==> config.mk <==
export PLATFORM = ihp-sg13g2
export DESIGN_NAME = fpga_switch_box
export DESIGN_NICKNAME = d
export VERILOG_FILES = /design/src/rtl/fpga_sbox_pkg.sv /design/src/rtl/sbox_pin_mux.sv /design/src/rtl/fpga_switch_box.sv
export SDC_FILE = /design/constraint.sdc
export NUM_CORES = 1
export LEC_CHECK = 0
export ABC_AREA = 1
export BUFFER_PORTS_ARGS = -buffer_cell sg13g2_buf_2
export CORE_ASPECT_RATIO = 0.9
export CORE_UTILIZATION = 50
export DETAILED_ROUTE_END_ITERATION = 10
export PLACE_DENSITY = 0.69
export SYNTH_ARGS = -nofsm -noshare
export SYNTH_HDL_FRONTEND = slang
export SYNTH_SLANG_ARGS = --single-unit
==> constraint.sdc <==
create_clock -name clk -period 2.7 [get_ports clk]
set_input_delay 0.405 -clock clk [delete_from_list [all_inputs] [get_ports clk]]
set_output_delay 0.405 -clock clk [all_outputs]
set_load 0.05 [all_outputs]
==> src/rtl/fpga_sbox_pkg.sv <==
// Shared definitions for the four-sided FPGA switch box.
//   - Side codes used in the low three bits of every routing entry.
//   - Loader FSM state encoding.
//   - Helpers deriving entry width, pin count and serial image length.
package fpga_sbox_pkg;

  localparam logic [2:0] SIDE_OFF    = 3'd0;
  localparam logic [2:0] SIDE_TOP    = 3'd1;
  localparam logic [2:0] SIDE_RIGHT  = 3'd2;
  localparam logic [2:0] SIDE_BOTTOM = 3'd3;
  localparam logic [2:0] SIDE_LEFT   = 3'd4;

  typedef enum logic [1:0] {
    StIdle = 2'd0,
    StLoad = 2'd1,
    StFull = 2'd2
  } cfg_state_e;

  // Entry = 3-bit side code followed by the source index field.
  function automatic int unsigned entry_width(input int unsigned idx_w);
    return 3 + idx_w;
  endfunction

  function automatic int unsigned pin_count(input int unsigned tb_w, input int unsigned lr_w);
    return 2 * tb_w + 2 * lr_w;
  endfunction

  function automatic int unsigned image_len(input int unsigned tb_w, input int unsigned lr_w,
                                            input int unsigned idx_w);
    return pin_count(tb_w, lr_w) * entry_width(idx_w);
  endfunction

endpackage

==> src/rtl/sbox_pin_mux.sv <==
// One output pin of the switch box.
//   entry_i              : routing entry {source index, side code}
//   top_i / bottom_i     : top/bottom side pad inputs (TB_W)
//   left_i / right_i     : left/right side pad inputs (LR_W)
//   out_o / oe_o         : routed value and drive enable
//   invalid_o            : entry names a reserved side code or an out-of-range index
// IDX_W must be wide enough to address every pin of the wider side.
module sbox_pin_mux
  import fpga_sbox_pkg::*;
#(
  parameter int unsigned TB_W  = 5,
  parameter int unsigned LR_W  = 4,
  parameter int unsigned IDX_W = 3
) (
  input  logic [IDX_W+2:0] entry_i,
  input  logic [TB_W-1:0]  top_i,
  input  logic [TB_W-1:0]  bottom_i,
  input  logic [LR_W-1:0]  left_i,
  input  logic [LR_W-1:0]  right_i,
  output logic             out_o,
  output logic             oe_o,
  output logic             invalid_o
);

  logic [2:0]       side;
  logic [IDX_W-1:0] idx;

  assign side = entry_i[2:0];
  assign idx  = entry_i[IDX_W+2:3];

  logic tb_ok, lr_ok;
  logic top_bit, bottom_bit, left_bit, right_bit;

  // Index decode per side width; an index with no matching pin leaves *_ok low.
  always_comb begin
    tb_ok      = 1'b0;
    top_bit    = 1'b0;
    bottom_bit = 1'b0;
    for (int j = 0; j < int'(TB_W); j++) begin
      if (idx == IDX_W'(j)) begin
        tb_ok      = 1'b1;
        top_bit    = top_i[j];
        bottom_bit = bottom_i[j];
      end
    end
  end

  always_comb begin
    lr_ok     = 1'b0;
    left_bit  = 1'b0;
    right_bit = 1'b0;
    for (int j = 0; j < int'(LR_W); j++) begin
      if (idx == IDX_W'(j)) begin
        lr_ok     = 1'b1;
        left_bit  = left_i[j];
        right_bit = right_i[j];
      end
    end
  end

  always_comb begin
    out_o     = 1'b0;
    oe_o      = 1'b0;
    invalid_o = 1'b0;
    case (side)
      SIDE_OFF: ;
      SIDE_TOP: begin
        if (tb_ok) begin
          out_o = top_bit;
          oe_o  = 1'b1;
        end else begin
          invalid_o = 1'b1;
        end
      end
      SIDE_RIGHT: begin
        if (lr_ok) begin
          out_o = right_bit;
          oe_o  = 1'b1;
        end else begin
          invalid_o = 1'b1;
        end
      end
      SIDE_BOTTOM: begin
        if (tb_ok) begin
          out_o = bottom_bit;
          oe_o  = 1'b1;
        end else begin
          invalid_o = 1'b1;
        end
      end
      SIDE_LEFT: begin
        if (lr_ok) begin
          out_o = left_bit;
          oe_o  = 1'b1;
        end else begin
          invalid_o = 1'b1;
        end
      end
      default: invalid_o = 1'b1;
    endcase
  end

endmodule

==> src/rtl/fpga_switch_box.sv <==
// Four-sided routing switch box with serially loaded, atomically committed configuration.
//   clk, rst_n                     : fabric clock, asynchronous active-low reset
//   top_in/bottom_in (TB_W)        : pad inputs, top and bottom sides
//   left_in/right_in (LR_W)        : pad inputs, left and right sides
//   <side>_out, <side>_oe          : routed value and drive enable per output pin
//   cfg_data, cfg_valid, cfg_ready : serial shadow-chain load handshake
//   cfg_full                       : shadow chain holds a complete image
//   cfg_commit                     : copy shadow to active (honoured only when full)
//   cfg_abort                      : discard a partial or unconfirmed load
//   cfg_err                        : last committed image contained an invalid entry
module fpga_switch_box
  import fpga_sbox_pkg::*;
#(
  parameter int unsigned TB_W    = 5,
  parameter int unsigned LR_W    = 4,
  parameter int unsigned IDX_W   = 3,
  parameter int unsigned REG_OUT = 0
) (
  input  logic            clk,
  input  logic            rst_n,
  input  logic [TB_W-1:0] top_in,
  input  logic [TB_W-1:0] bottom_in,
  input  logic [LR_W-1:0] left_in,
  input  logic [LR_W-1:0] right_in,
  output logic [TB_W-1:0] top_out,
  output logic [TB_W-1:0] top_oe,
  output logic [TB_W-1:0] bottom_out,
  output logic [TB_W-1:0] bottom_oe,
  output logic [LR_W-1:0] left_out,
  output logic [LR_W-1:0] left_oe,
  output logic [LR_W-1:0] right_out,
  output logic [LR_W-1:0] right_oe,
  input  logic            cfg_data,
  input  logic            cfg_valid,
  output logic            cfg_ready,
  output logic            cfg_full,
  input  logic            cfg_commit,
  input  logic            cfg_abort,
  output logic            cfg_err
);

  localparam int unsigned EntryW   = entry_width(IDX_W);
  localparam int unsigned NumPins  = pin_count(TB_W, LR_W);
  localparam int unsigned ImageLen = image_len(TB_W, LR_W, IDX_W);
  localparam int unsigned CntW     = $clog2(ImageLen + 1);

  // Pin numbering inside the image: top, bottom, left, right.
  localparam int unsigned BotLo   = TB_W;
  localparam int unsigned LeftLo  = 2 * TB_W;
  localparam int unsigned RightLo = 2 * TB_W + LR_W;

  cfg_state_e          state_q, state_d;
  logic [CntW-1:0]     cnt_q, cnt_d;
  logic [ImageLen-1:0] shadow_q, shadow_d;
  logic [ImageLen-1:0] active_q, active_d;
  logic                accept;

  assign cfg_ready = (state_q != StFull);
  assign cfg_full  = (state_q == StFull);
  // Abort suppresses a coincident bit so a discarded load never leaves a stray shift.
  assign accept    = cfg_valid & cfg_ready & ~cfg_abort;

  always_comb begin
    state_d  = state_q;
    cnt_d    = cnt_q;
    shadow_d = shadow_q;
    active_d = active_q;

    // New bits enter at the MSB so the first streamed bit lands at bit 0.
    if (accept) begin
      shadow_d = {cfg_data, shadow_q[ImageLen-1:1]};
    end

    case (state_q)
      StIdle: begin
        if (accept) begin
          cnt_d   = CntW'(1);
          state_d = StLoad;
        end
      end
      StLoad: begin
        if (cfg_abort) begin
          cnt_d   = '0;
          state_d = StIdle;
        end else if (accept) begin
          cnt_d = cnt_q + CntW'(1);
          if (cnt_q == CntW'(ImageLen - 1)) begin
            state_d = StFull;
          end
        end
      end
      StFull: begin
        if (cfg_abort) begin
          cnt_d   = '0;
          state_d = StIdle;
        end else if (cfg_commit) begin
          active_d = shadow_q;
          cnt_d    = '0;
          state_d  = StIdle;
        end
      end
      default: begin
        cnt_d   = '0;
        state_d = StIdle;
      end
    endcase
  end

  always_ff @(posedge clk or negedge rst_n) begin
    if (!rst_n) begin
      state_q  <= StIdle;
      cnt_q    <= '0;
      shadow_q <= '0;
      active_q <= '0;
    end else begin
      state_q  <= state_d;
      cnt_q    <= cnt_d;
      shadow_q <= shadow_d;
      active_q <= active_d;
    end
  end

  logic [NumPins-1:0] pin_out, pin_oe, pin_bad;

  for (genvar k = 0; k < int'(NumPins); k++) begin : g_pin
    sbox_pin_mux #(
      .TB_W (TB_W),
      .LR_W (LR_W),
      .IDX_W(IDX_W)
    ) u_mux (
      .entry_i  (active_q[k*EntryW +: EntryW]),
      .top_i    (top_in),
      .bottom_i (bottom_in),
      .left_i   (left_in),
      .right_i  (right_in),
      .out_o    (pin_out[k]),
      .oe_o     (pin_oe[k]),
      .invalid_o(pin_bad[k])
    );
  end

  // Derived from the active image, so it changes exactly on the commit edge.
  assign cfg_err = |pin_bad;

  logic [NumPins-1:0] drv_out, drv_oe;

  if (REG_OUT != 0) begin : g_reg_out
    logic [NumPins-1:0] out_q, oe_q;

    always_ff @(posedge clk or negedge rst_n) begin
      if (!rst_n) begin
        out_q <= '0;
        oe_q  <= '0;
      end else begin
        out_q <= pin_out;
        oe_q  <= pin_oe;
      end
    end

    assign drv_out = out_q;
    assign drv_oe  = oe_q;
  end else begin : g_comb_out
    assign drv_out = pin_out;
    assign drv_oe  = pin_oe;
  end

  assign top_out    = drv_out[TB_W-1:0];
  assign top_oe     = drv_oe[TB_W-1:0];
  assign bottom_out = drv_out[BotLo +: TB_W];
  assign bottom_oe  = drv_oe[BotLo +: TB_W];
  assign left_out   = drv_out[LeftLo +: LR_W];
  assign left_oe    = drv_oe[LeftLo +: LR_W];
  assign right_out  = drv_out[RightLo +: LR_W];
  assign right_oe   = drv_oe[RightLo +: LR_W];

endmodule

==> ihp-sg13g2_excerpts/config.mk <==
# From ihp-sg13g2/config.mk (excerpt)
# The design's config.mk overrides what is set with ?=.
export DONT_USE_CELLS += \
sg13g2_lgcp_1 \
sg13g2_sighold \
sg13g2_slgcp_1 \
sg13g2_dfrbp_2
export IO_PLACER_V ?= Metal2
export IO_PLACER_H ?= Metal3
export CORE_MARGIN ?= 17.5
export PLACE_DENSITY ?= 0.65
export MIN_ROUTING_LAYER    ?= Metal2
export MAX_ROUTING_LAYER    ?= Metal5
==> ihp-sg13g2_excerpts/tech.lef <==
# From ihp-sg13g2/lef/sg13g2_tech.lef (excerpt)
LAYER Metal2
  TYPE ROUTING ;
  DIRECTION VERTICAL ;
  PITCH 0.48 ;
  WIDTH 0.20 ;
END Metal2
LAYER Metal3
  TYPE ROUTING ;
  DIRECTION HORIZONTAL ;
  PITCH 0.42 ;
  WIDTH 0.20 ;
END Metal3
LAYER Metal4
  TYPE ROUTING ;
  DIRECTION VERTICAL ;
  PITCH 0.48 ;
  WIDTH 0.20 ;
END Metal4
LAYER Metal5
  TYPE ROUTING ;
  DIRECTION HORIZONTAL ;
  PITCH 0.42 ;
  WIDTH 0.20 ;
END Metal5
# From ihp-sg13g2/lef/sg13g2_stdcell.lef (excerpt)
SITE CoreSite
  CLASS CORE ;
  SIZE 0.48 BY 3.78 ;
END CoreSite
==> ihp-sg13g2_excerpts/setRC.tcl <==
# From ihp-sg13g2/setRC.tcl (excerpt)
# kohm/um and pF/um, for estimates until the routed wires are extracted.
set_layer_rc -layer Metal2 -resistance 2.53519E-03 -capacitance 1.69121E-04
set_layer_rc -layer Metal3 -resistance 1.54329E-03 -capacitance 1.82832E-04
set_layer_rc -layer Metal4 -resistance 6.31424E-04 -capacitance 1.66454E-04
set_layer_rc -layer Metal5 -resistance 6.84051E-04 -capacitance 8.57431E-05
set_wire_rc -signal -resistance 2.07259E-03 -capacitance 1.73072E-04
set_wire_rc -clock -resistance 2.48603E-03 -capacitance 1.44812E-04
==> ihp-sg13g2_excerpts/cells.lib <==
/* An excerpt, not the whole library; the values are those that the flow read. It holds, for a
   selection of cell families, the type with the most instances after synthesis. It also covers part
   of the worst setup path after layout. Delay tables are given for some arcs of that path, cut to
   the rows and columns near its slews and loads. Further tables are examples, with their first few
   index points only. Everything else is left out. */
/* ihp-sg13g2/lib/sg13g2_stdcell_typ_1p20V_25C.lib */
library (sg13g2_stdcell_typ_1p20V_25C) {
  delay_model : table_lookup;
  capacitive_load_unit (1,pf);
  leakage_power_unit : "1pW";
  time_unit : "1ns";
  voltage_unit : "1V";
  input_threshold_pct_fall : 50;
  input_threshold_pct_rise : 50;
  nom_temperature : 25;
  nom_voltage : 1.2;
  output_threshold_pct_fall : 50;
  output_threshold_pct_rise : 50;
  slew_lower_threshold_pct_fall : 20;
  slew_lower_threshold_pct_rise : 20;
  slew_upper_threshold_pct_fall : 80;
  slew_upper_threshold_pct_rise : 80;
  operating_conditions (sg13g2_stdcell_typ_1p20V_25C) {
    process : 1;
    temperature : 25;
    voltage : 1.2;
  }
  power_lut_template (POWER_7x7ds1) {
    variable_1 : input_transition_time;
    variable_2 : total_output_net_capacitance;
  }
  lu_table_template (TIMING_DELAY_7x7ds1) {
    variable_1 : input_net_transition;
    variable_2 : total_output_net_capacitance;
  }
  power_lut_template (passive_POWER_7x1ds1) {
    variable_1 : input_transition_time;
  }
  cell (sg13g2_buf_2) {
    area : 9.072;
    pin (X) {
      direction : "output";
      function : "A";
      timing () {
        related_pin : "A";
        timing_sense : positive_unate;
        timing_type : combinational;
        cell_fall (TIMING_DELAY_7x7ds1) {
          index_1 ("0.0186, 0.0966, 0.174");
          index_2 ("0.0468, 0.078, 0.1296");
          values ( \
            "0.122568, 0.157706, 0.215185", \
            "0.160149, 0.195372, 0.252816", \
            "0.185907, 0.221283, 0.278717" \
          );
        }
      }
    }
    pin (A) {
      direction : "input";
      capacitance : 0.00261926;
    }
  }
  cell (sg13g2_dfrbpq_1) {
    area : 48.9888;
    cell_leakage_power : 510.516;
    pin (Q) {
      direction : "output";
      function : "IQ";
      timing () {
        related_pin : "CLK";
        timing_sense : non_unate;
        timing_type : rising_edge;
        cell_fall (TIMING_DELAY_7x7ds1) {
          index_1 ("0.0186, 0.0966");
          index_2 ("0.0234, 0.039");
          values ( \
            "0.209118, 0.243731", \
            "0.246853, 0.281603" \
          );
        }
      }
    }
    pin (CLK) {
      direction : "input";
      capacitance : 0.00276968;
      internal_power () {
        rise_power (passive_POWER_7x1ds1) {
          index_1 ("0.0186, 0.0966, 0.174");
          values ( \
            "0.0110468, 0.0106605, 0.0106869" \
          );
        }
      }
    }
    pin (D) {
      direction : "input";
      capacitance : 0.00141962;
    }
    pin (RESET_B) {
      direction : "input";
      capacitance : 0.00508666;
    }
    ff (IQ,IQN) {
      clear : "RESET_B'";
      clocked_on : "CLK";
      next_state : "D";
    }
  }
  cell (sg13g2_inv_1) {
    area : 5.4432;
    cell_leakage_power : 63.0032;
    pin (Y) {
      direction : "output";
      function : "!(A)";
    }
    pin (A) {
      direction : "input";
      capacitance : 0.00286745;
    }
  }
  cell (sg13g2_nand2_1) {
    area : 7.2576;
    cell_leakage_power : 81.2456;
    pin (Y) {
      direction : "output";
      function : "!(A*B)";
      timing () {
        related_pin : "A";
        timing_sense : negative_unate;
        timing_type : combinational;
        cell_fall (TIMING_DELAY_7x7ds1) {
          index_1 ("0.0186, 0.0966, 0.174, 0.3294");
          index_2 ("0.001, 0.0234, 0.039");
          values ( \
            "0.0301493, 0.124142, 0.187883", \
            "0.0529312, 0.165599, 0.230177", \
            "0.0657727, 0.201198, 0.27019", \
            "0.083334, 0.257155, 0.338092" \
          );
        }
      }
      timing () {
        related_pin : "B";
        timing_sense : negative_unate;
        timing_type : combinational;
        cell_fall (TIMING_DELAY_7x7ds1) {
          index_1 ("0.0186, 0.0966");
          index_2 ("0.001, 0.0234, 0.039");
          values ( \
            "0.0350609, 0.128175, 0.191859", \
            "0.0596944, 0.16506, 0.229528" \
          );
        }
      }
      internal_power () {
        related_pin : "B";
        rise_power (POWER_7x7ds1) {
          index_1 ("0.0186, 0.0966, 0.174");
          index_2 ("0.001, 0.0234");
          values ( \
            "0.00191815, 0.00206323", \
            "0.00176814, 0.00192937", \
            "0.00188254, 0.00186873" \
          );
        }
      }
    }
    pin (A) {
      direction : "input";
      capacitance : 0.00288593;
    }
    pin (B) {
      direction : "input";
      capacitance : 0.00297812;
    }
  }
  cell (sg13g2_nor2_1) {
    area : 7.2576;
    pin (Y) {
      direction : "output";
      function : "!(A+B)";
      timing () {
        related_pin : "B";
        timing_sense : negative_unate;
        timing_type : combinational;
        cell_rise (TIMING_DELAY_7x7ds1) {
          index_1 ("0.0186, 0.0966");
          index_2 ("0.001, 0.0234");
          values ( \
            "0.0354437, 0.167884", \
            "0.0583183, 0.203188" \
          );
        }
        cell_fall (TIMING_DELAY_7x7ds1) {
          index_1 ("0.0966, 0.174");
          index_2 ("0.001, 0.0234, 0.039");
          values ( \
            "0.0431965, 0.119781, 0.157191", \
            "0.0545436, 0.154157, 0.198188" \
          );
        }
      }
    }
    pin (A) {
      direction : "input";
      capacitance : 0.00304068;
    }
    pin (B) {
      direction : "input";
      capacitance : 0.00291906;
    }
  }
  cell (sg13g2_nor2b_1) {
    area : 9.072;
    pin (Y) {
      direction : "output";
      function : "!(A+!B_N)";
      timing () {
        related_pin : "A";
        timing_sense : negative_unate;
        timing_type : combinational;
        cell_rise (TIMING_DELAY_7x7ds1) {
          index_1 ("0.0186, 0.0966, 0.174");
          index_2 ("0.001, 0.0234");
          values ( \
            "0.035322, 0.168088", \
            "0.0582541, 0.20336", \
            "0.0706163, 0.236802" \
          );
        }
      }
    }
    pin (A) {
      direction : "input";
      capacitance : 0.00292348;
    }
    pin (B_N) {
      direction : "input";
      capacitance : 0.00226593;
    }
  }
  cell (sg13g2_o21ai_1) {
    area : 9.072;
    cell_leakage_power : 126.64;
    pin (Y) {
      direction : "output";
      function : "!((A1+A2)*B1)";
    }
    pin (A1) {
      direction : "input";
      capacitance : 0.00337155;
    }
    pin (A2) {
      direction : "input";
      capacitance : 0.0033406;
    }
    pin (B1) {
      direction : "input";
      capacitance : 0.00320963;
    }
  }
}
# Yosys cells after proc, flatten, opt, wreduce, memory -nomap -nowiden
# Index checks and enable logic that the tools add are counted.
# Widths: inputs -> output; s select.
dict set report word_totals {
  in_bits 24
  out_inout_bits 39
  regBits 225
  rom_bits 0
  elab_cells 862
  n_memories 0
  latch_bits 0
  ram_bits 0
}
dict set report classes {
  n_shift 0
  mux 625
  n_eq_ne 152
  order_cmp 0
  multipliers 0
  div 0
  n_reduce_logical 77
  n_addsub 1
  bitwise 3
}
# cell count
set op_table {}
lappend op_table {{$mux 1} 558}
lappend op_table {{$eq 3x2->1 const B} 72}
lappend op_table {{$eq 3x1->1 const B} 36}
lappend op_table {{$eq 3x3->1 const B} 36}
lappend op_table {{$logic_not 3->1} 36}
lappend op_table {{$pmux 1 s4} 18}
lappend op_table {{$reduce_or 2->1} 36}
lappend op_table {{$pmux 1 s3} 18}
lappend op_table {{$pmux 1 s2} 18}
lappend op_table {{$mux 7} 5}
lappend op_table {{$pmux 7 s3} 1}
lappend op_table {{$reduce_or 18->1} 1}
lappend op_table {{$mux 2} 6}
lappend op_table {{$add 7x1->7 const B} 1}
lappend op_table {{$eq 7x7->1 const B} 1}
lappend op_table {{$ne 3x3->1 const B} 2}
lappend op_table {{$pmux 2 s3} 1}
lappend op_table {{$reduce_and 3->1} 2}
lappend op_table {{$ne 2x2->1 const B} 2}
lappend op_table {{$reduce_and 4->1} 1}
lappend op_table {{$ne 3x1->1 const B} 1}
lappend op_table {{$and 1x1->1} 2}
lappend op_table {{$eq 2x1->1 const B} 1}
lappend op_table {{$eq 2x2->1 const B} 1}
lappend op_table {{2 further kinds} 2}

# Depth between registers and ports, before layout
dict set report depth {
  depth_word 9
  depth_mapped 11
}

# By module
# Synthesis repeated with hierarchy kept, for this count alone.
dict set report hier_totals {
  hier_cells 1939
  area_unflattened_um2 25984.0
}
# module cells_each instances area_per_inst_um2
set by_module_without_submodules {}
lappend by_module_without_submodules {fpga_switch_box 877 1 16316.9}
lappend by_module_without_submodules {sbox_pin_mux 59 18 537.1}

# Worst setup path after synthesis
# No wires, ideal clock.
dict set report synth_path {
  path_kind {input -> output}
  startpoint {input right_in[0]}
  endpoint {output left_out[0]}
  required_time_ns 2.295
  path_buffers 3
  cell_stages 7
  setup_slack_ns 1.128
  arrival_ns 1.167
  cell_sequence {buf_1 -> buf_1 -> a22oi_1 -> a21oi_1 -> nand2_1 -> nand2_1 -> buf_1}
}
dict set report synth_via {
  elab_chain_cells 6
}
# item line_no
set synth_lines {}
lappend synth_lines {{start, declared} fpga_switch_box.sv:24} ;# input logic [LR_W-1:0] right_in,
lappend synth_lines {{$mux 1 (4 in a row)} sbox_pin_mux.sv:53} ;# if (idx == IDX_W'(j)) begin
lappend synth_lines {{$mux 1} sbox_pin_mux.sv:76} ;# if (lr_ok) begin
lappend synth_lines {{$pmux 1 s4} sbox_pin_mux.sv:65} ;# case (side)
lappend synth_lines {{end, declared} fpga_switch_box.sv:29} ;# output logic [LR_W-1:0] left_out,
# No other way between the ends.

# Worst setup path in the final report
dict set report layout_path {
  startpoint {register active_q[67]}
  endpoint {output cfg_err}
}
dict set report layout_via {
  elab_chain_cells 4
  word_cells_on_any_way 9
}
# item line_no
set layout_lines {}
lappend layout_lines {{start, declared} fpga_switch_box.sv:55} ;# logic [ImageLen-1:0] active_q, active_d;
lappend layout_lines {{start signal, assigned} fpga_switch_box.sv:119} ;# active_q <= active_d;
lappend layout_lines {{$eq 3x1->1, or another cell as far along} sbox_pin_mux.sv:65}
lappend layout_lines {{$reduce_or 2->1 (no source line)} --}
lappend layout_lines {{$pmux 1 s3 (*)} sbox_pin_mux.sv:65}
lappend layout_lines {{$reduce_or 18->1 (*)} fpga_switch_box.sv:143} ;# assign cfg_err = |pin_bad;
lappend layout_lines {{end, declared} fpga_switch_box.sv:39} ;# output logic cfg_err
# Every way passes the cells marked *; elsewhere a longest branch is shown, timed or not.

# Cells and area after synthesis, for the excerpt's cell types
# cell_type count area_um2
set synth_cell_usage {}
lappend synth_cell_usage {nand2_1 392 2845.0}
lappend synth_cell_usage {o21ai_1 250 2268.0}
lappend synth_cell_usage {inv_1 229 1246.5}
lappend synth_cell_usage {dfrbpq_1 225 11022.5}
lappend synth_cell_usage {nor2_1 121 878.2}
lappend synth_cell_usage {buf_2 37 335.7}
lappend synth_cell_usage {nor2b_1 12 108.9}
lappend synth_cell_usage {{other types (18)} 526 4871.5}
lappend synth_cell_usage {{all cells} 1792 23576.1}

# Slew, load and delay along the final worst setup path
# Extracted parasitics: loads include the wires, and delays are computed at the effective capacitance, not at the whole load.
dict set report layout_launch {
  path_kind {register -> output}
  launch_clock_arrival_ns 0.2903
}
# cell_type arc edges wire_delay_in_ns in_slew_ns output_load_pF arc_delay_ns
set layout_path_arcs {}
lappend layout_path_arcs {dfrbpq_1 {CLK to Q} {rise to fall} 0.0000 0.0246 0.0285 0.2231}
lappend layout_path_arcs {nor2_1 {B to Y} {fall to rise} 0.0006 0.0932 0.0138 0.1394}
lappend layout_path_arcs {nor2_1 {B to Y} {rise to fall} 0.0001 0.1354 0.0080 0.0766}
lappend layout_path_arcs {nor2_1 {B to Y} {fall to rise} 0.0001 0.0521 0.0112 0.1077}
lappend layout_path_arcs {nand2_1 {A to Y} {rise to fall} 0.0002 0.1104 0.0077 0.0902}
lappend layout_path_arcs {nor2_1 {A to Y} {fall to rise} 0.0001 0.0682 0.0047 0.0793}
lappend layout_path_arcs {nand2_1 {B to Y} {rise to fall} 0.0000 0.0598 0.0037 0.0601}
lappend layout_path_arcs {nor2_1 {B to Y} {fall to rise} 0.0000 0.0384 0.0060 0.0713}
lappend layout_path_arcs {nand2_1 {A to Y} {rise to fall} 0.0000 0.0694 0.0045 0.0618}
lappend layout_path_arcs {nor2b_1 {A to Y} {fall to rise} 0.0000 0.0516 0.0040 0.0635}
lappend layout_path_arcs {nand2_1 {A to Y} {rise to fall} 0.0000 0.0562 0.0126 0.0944}
lappend layout_path_arcs {buf_2 {A to X} {fall to fall} 0.0003 0.0858 0.0546 0.1631}
dict set report layout_capture {
  arrival_ns 1.5231
  required_time_ns 2.2950
  setup_slack_ns 0.7719
}

==> flow_summary.yaml <==
timing:
  max_freq_ghz: 0.519
  finalSetupTns_ps: 0
  period_share_pct: 71.4
  fanout_violations: 0
  skew_ps: 9.01
  tightestPinTransition_ps: 315
  finalHoldViolCount: 0
  worst_slack_ps: 772
  slew_violations: 0
  slew_headroom_pct: 87.4
  finalSetupViolCount: 0
  fin_crit_ps: 1930
  rsz0062_at_grt: "no"
routing:
  route.detailed.drc: 0
  vias: 12301
  first_pass_iters: 5
  wirelength_um: 49400
  drt_iter0_drc: 842
  route.detailed.wl_per_inst_um: 26.1
  ant_nets: 0
  viasPerCell: 6.49
global_routing:
  grtUsageTotal_pct: 10.1
  grt_pass1_vias: 11823
  grt_overflow: 0
  grt_pass1_wl_um: 76800
  antenna_found_initial: 0
  grt_max_degree: 9
worst_hold_path:
  worstHoldPathCells: 2
  hold_end: "active_q[41]"
  hold_start: "active_q[41]"
  min_path_type: "reg -> reg"
synth:
  synth.net_count: 1816
  synth_cell_types: 25
  synth_area_um2: 23600
  syn_inst: 1792
  synth-seq-cells: 225
  ys_seq_area_share_pct: 46.8
  yosys_warnings: 1
  avgSynthCellArea_um2: 13.2
pwr:
  peakVddDrop_mv: 15.6
  p_per_area_nw_per_um2: 497
  pwr-share-seq_pct: 46.6
  power_mw: 12.8
  p_int_mw: 8.69
  pwr-share-comb_pct: 29.7
  swShare_pct: 32.3
  p_sw_mw: 4.14
  clkPwrFrac_pct: 23.6
  power.leakage_nw: 1430
critical_path:
  rr_startpoint: "state_q[0]"
  regToRegEndpoint: "active_q[51]"
  worstSetupPathType: "reg -> out"
  end_kind: "primary output"
  rrSetupSlack_ps: 1180
  reg2reg_depth: 9
  critPathRequiredTime_ps: 2300
  start_kind: "flip-flop"
  arrival_ps: 1520
  cp_max_fo: 6
floorplanning:
  io_pins: 63
  initial_core_util_pct: 50.6
  tapcell.inserted: 0
  die-area_um2: 63600
  core_um2: 46600
  die-height_um: 241
  std_cell_rows: 54
  die_w_um: 264
layout:
  drive_gt1_share_pct: 6.44
  layout-area-overhead-vs-synth_pct: 9.50
  stdcell_count: 1895
  layout.nets: 1916
  diodes: 0
place:
  hpwl_um: 38300
  port_buffers: 62
  place_inst: 1852
  place_congestion: 0.520
  place_ws_ps: 870
clocking:
  cts.repair.resized: 0
  clkTransAtPathRegs_ps: 20
  clock_latency_ps: 290
  cts_sinks: 225
  htree_levels: 3
  cts_buffers: 38
  tritoncts: "built"
  clockBufferDepth: 3
  ctsHoldBuffers: 0
  postCtsSetupBuffers: 0
  root_buffer: "buf_8"
run_status:
  status: "finished, final reports clean"
job:
  max_cap_violations: 0
## per-layer routing
layer	wire length (um)	track usage, %
Metal5	39	0
Metal4	2910	0.460
Metal3	22300	16.4
Metal2	24200	24.2
## power groups by stage
stage / Combinational (mW) / Clock [mW] / Sequential, mW
final: 3.81 / 3.03 / 5.98
after global placement: 3.70 / 0 / 5.99
after global routing: 4.19 / 3.17 / 6.06
after floorplan: 3.06 / 0 / 5.74
after CTS: 3.79 / 3.06 / 5.98
after detailed placement: 3.77 / 0 / 6.01
## cell usage after synthesis
cell | n | area share [%]
dfrbpq_1 | 225 | 47
mux2_1 | 1 | 0.077
buf_1 | 117 | 3.6
nor4_1 | 1 | 0.046
a221oi_1 | 1 | 0.062
inv_4 | 1 | 0.046
inv_2 | 1 | 0.031
nor3_1 | 78 | 3.0
nand2b_1 | 4 | 0.15
nor2b_1 | 12 | 0.46
buf_4 | 2 | 0.12
buf_2 | 37 | 1.4
inv_1 | 229 | 5.3
nand2_2 | 3 | 0.14
a22oi_1 | 101 | 4.6
nor3_2 | 1 | 0.069
o21ai_1 | 250 | 9.6
nand3_1 | 102 | 3.9
and2_1 | 8 | 0.31
nor2_1 | 121 | 3.7
a21oi_1 | 70 | 2.7
nand2_1 | 392 | 12
nand3b_1 | 15 | 0.81
and3_1 | 1 | 0.054
nand4_1 | 19 | 0.88
## critical path: stages, from the launching register on
cell and delay [ps]:
dfrbpq_1 220, nor2_1 140, nor2_1 80, nor2_1 110, nand2_1 90, nor2_1 80, nand2_1 60, nor2_1 70
nand2_1 60, nor2b_1 60, nand2_1 90, buf_2 160
## cell usage in the layout (no fill, tap or decap), types with 3 or more instances in the layout
| cell | n |
|---|---|
| and2_1 | 8 |
| nor2_1 | 121 |
| dfrbpq_1 | 225 |
| buf_2 | 69 |
| nand3_1 | 102 |
| buf_4 | 4 |
| nand4_1 | 19 |
| nand2_2 | 3 |
| inv_1 | 230 |
| buf_16 | 33 |
| nor3_1 | 78 |
| buf_1 | 142 |
| nand2_1 | 392 |
| o21ai_1 | 250 |
| nand2b_1 | 4 |
| a21oi_1 | 70 |
| nand3b_1 | 15 |
| a22oi_1 | 101 |
| nor2b_1 | 12 |
| buf_8 | 10 |
## through the flow
step           cell area [um^2]  hold slack [ps]  utilization, %
4_1_cts                   25800              266            55.4
2_1_floorplan             23600              268               -
3_5_place_dp              24100              281            51.7
6_report                  25800              286            55.4
5_1_grt                   25800              259            55.4
3_3_place_gp              24100              277            51.7
## logic make-up (layout without fill, tap and decap cells)
logic type / count (synthesis) / in the layout / synth area share [%]
multiplexers: 1 / 1 / 0.0770
buffers and inverters: 387 / 490 / 10.5
flip-flops: 225 / 225 / 46.8
AO/OA/AOI/OAI: 422 / 422 / 17.0
AND/OR/NAND/NOR: 757 / 757 / 25.6
## sequential cells by signal (all words and copies together), names as in the netlist
name,flops
shadow_q,108
cnt_q,7
active_q,108
state_q,2
## cell type report
cell class / count / area [um^2]
Clock buffer: 42 / 1710
Clock inverter: 1 / 5.44
Fill cell: 2619 / 20800
Inverter: 231 / 1260
Multi-Input combinational cell: 1180 / 10100
Sequential cell: 225 / 11000
Timing Repair Buffer: 216 / 1740
## worst max path at each step
stage	slack [ps]	end	from	cells after the start
6_report	770	cfg_err	active_q[67]	11
5_1_grt	570	cfg_err	active_q[67]	11
4_1_cts	730	cfg_err	active_q[67]	11
3_5_place_dp	870	bottom_out[2]	left_in[3]	8
3_3_place_gp	860	bottom_out[2]	left_in[3]	8
2_1_floorplan	1130	left_out[0]	right_in[0]	7
(Power assumes the default switching activity.)
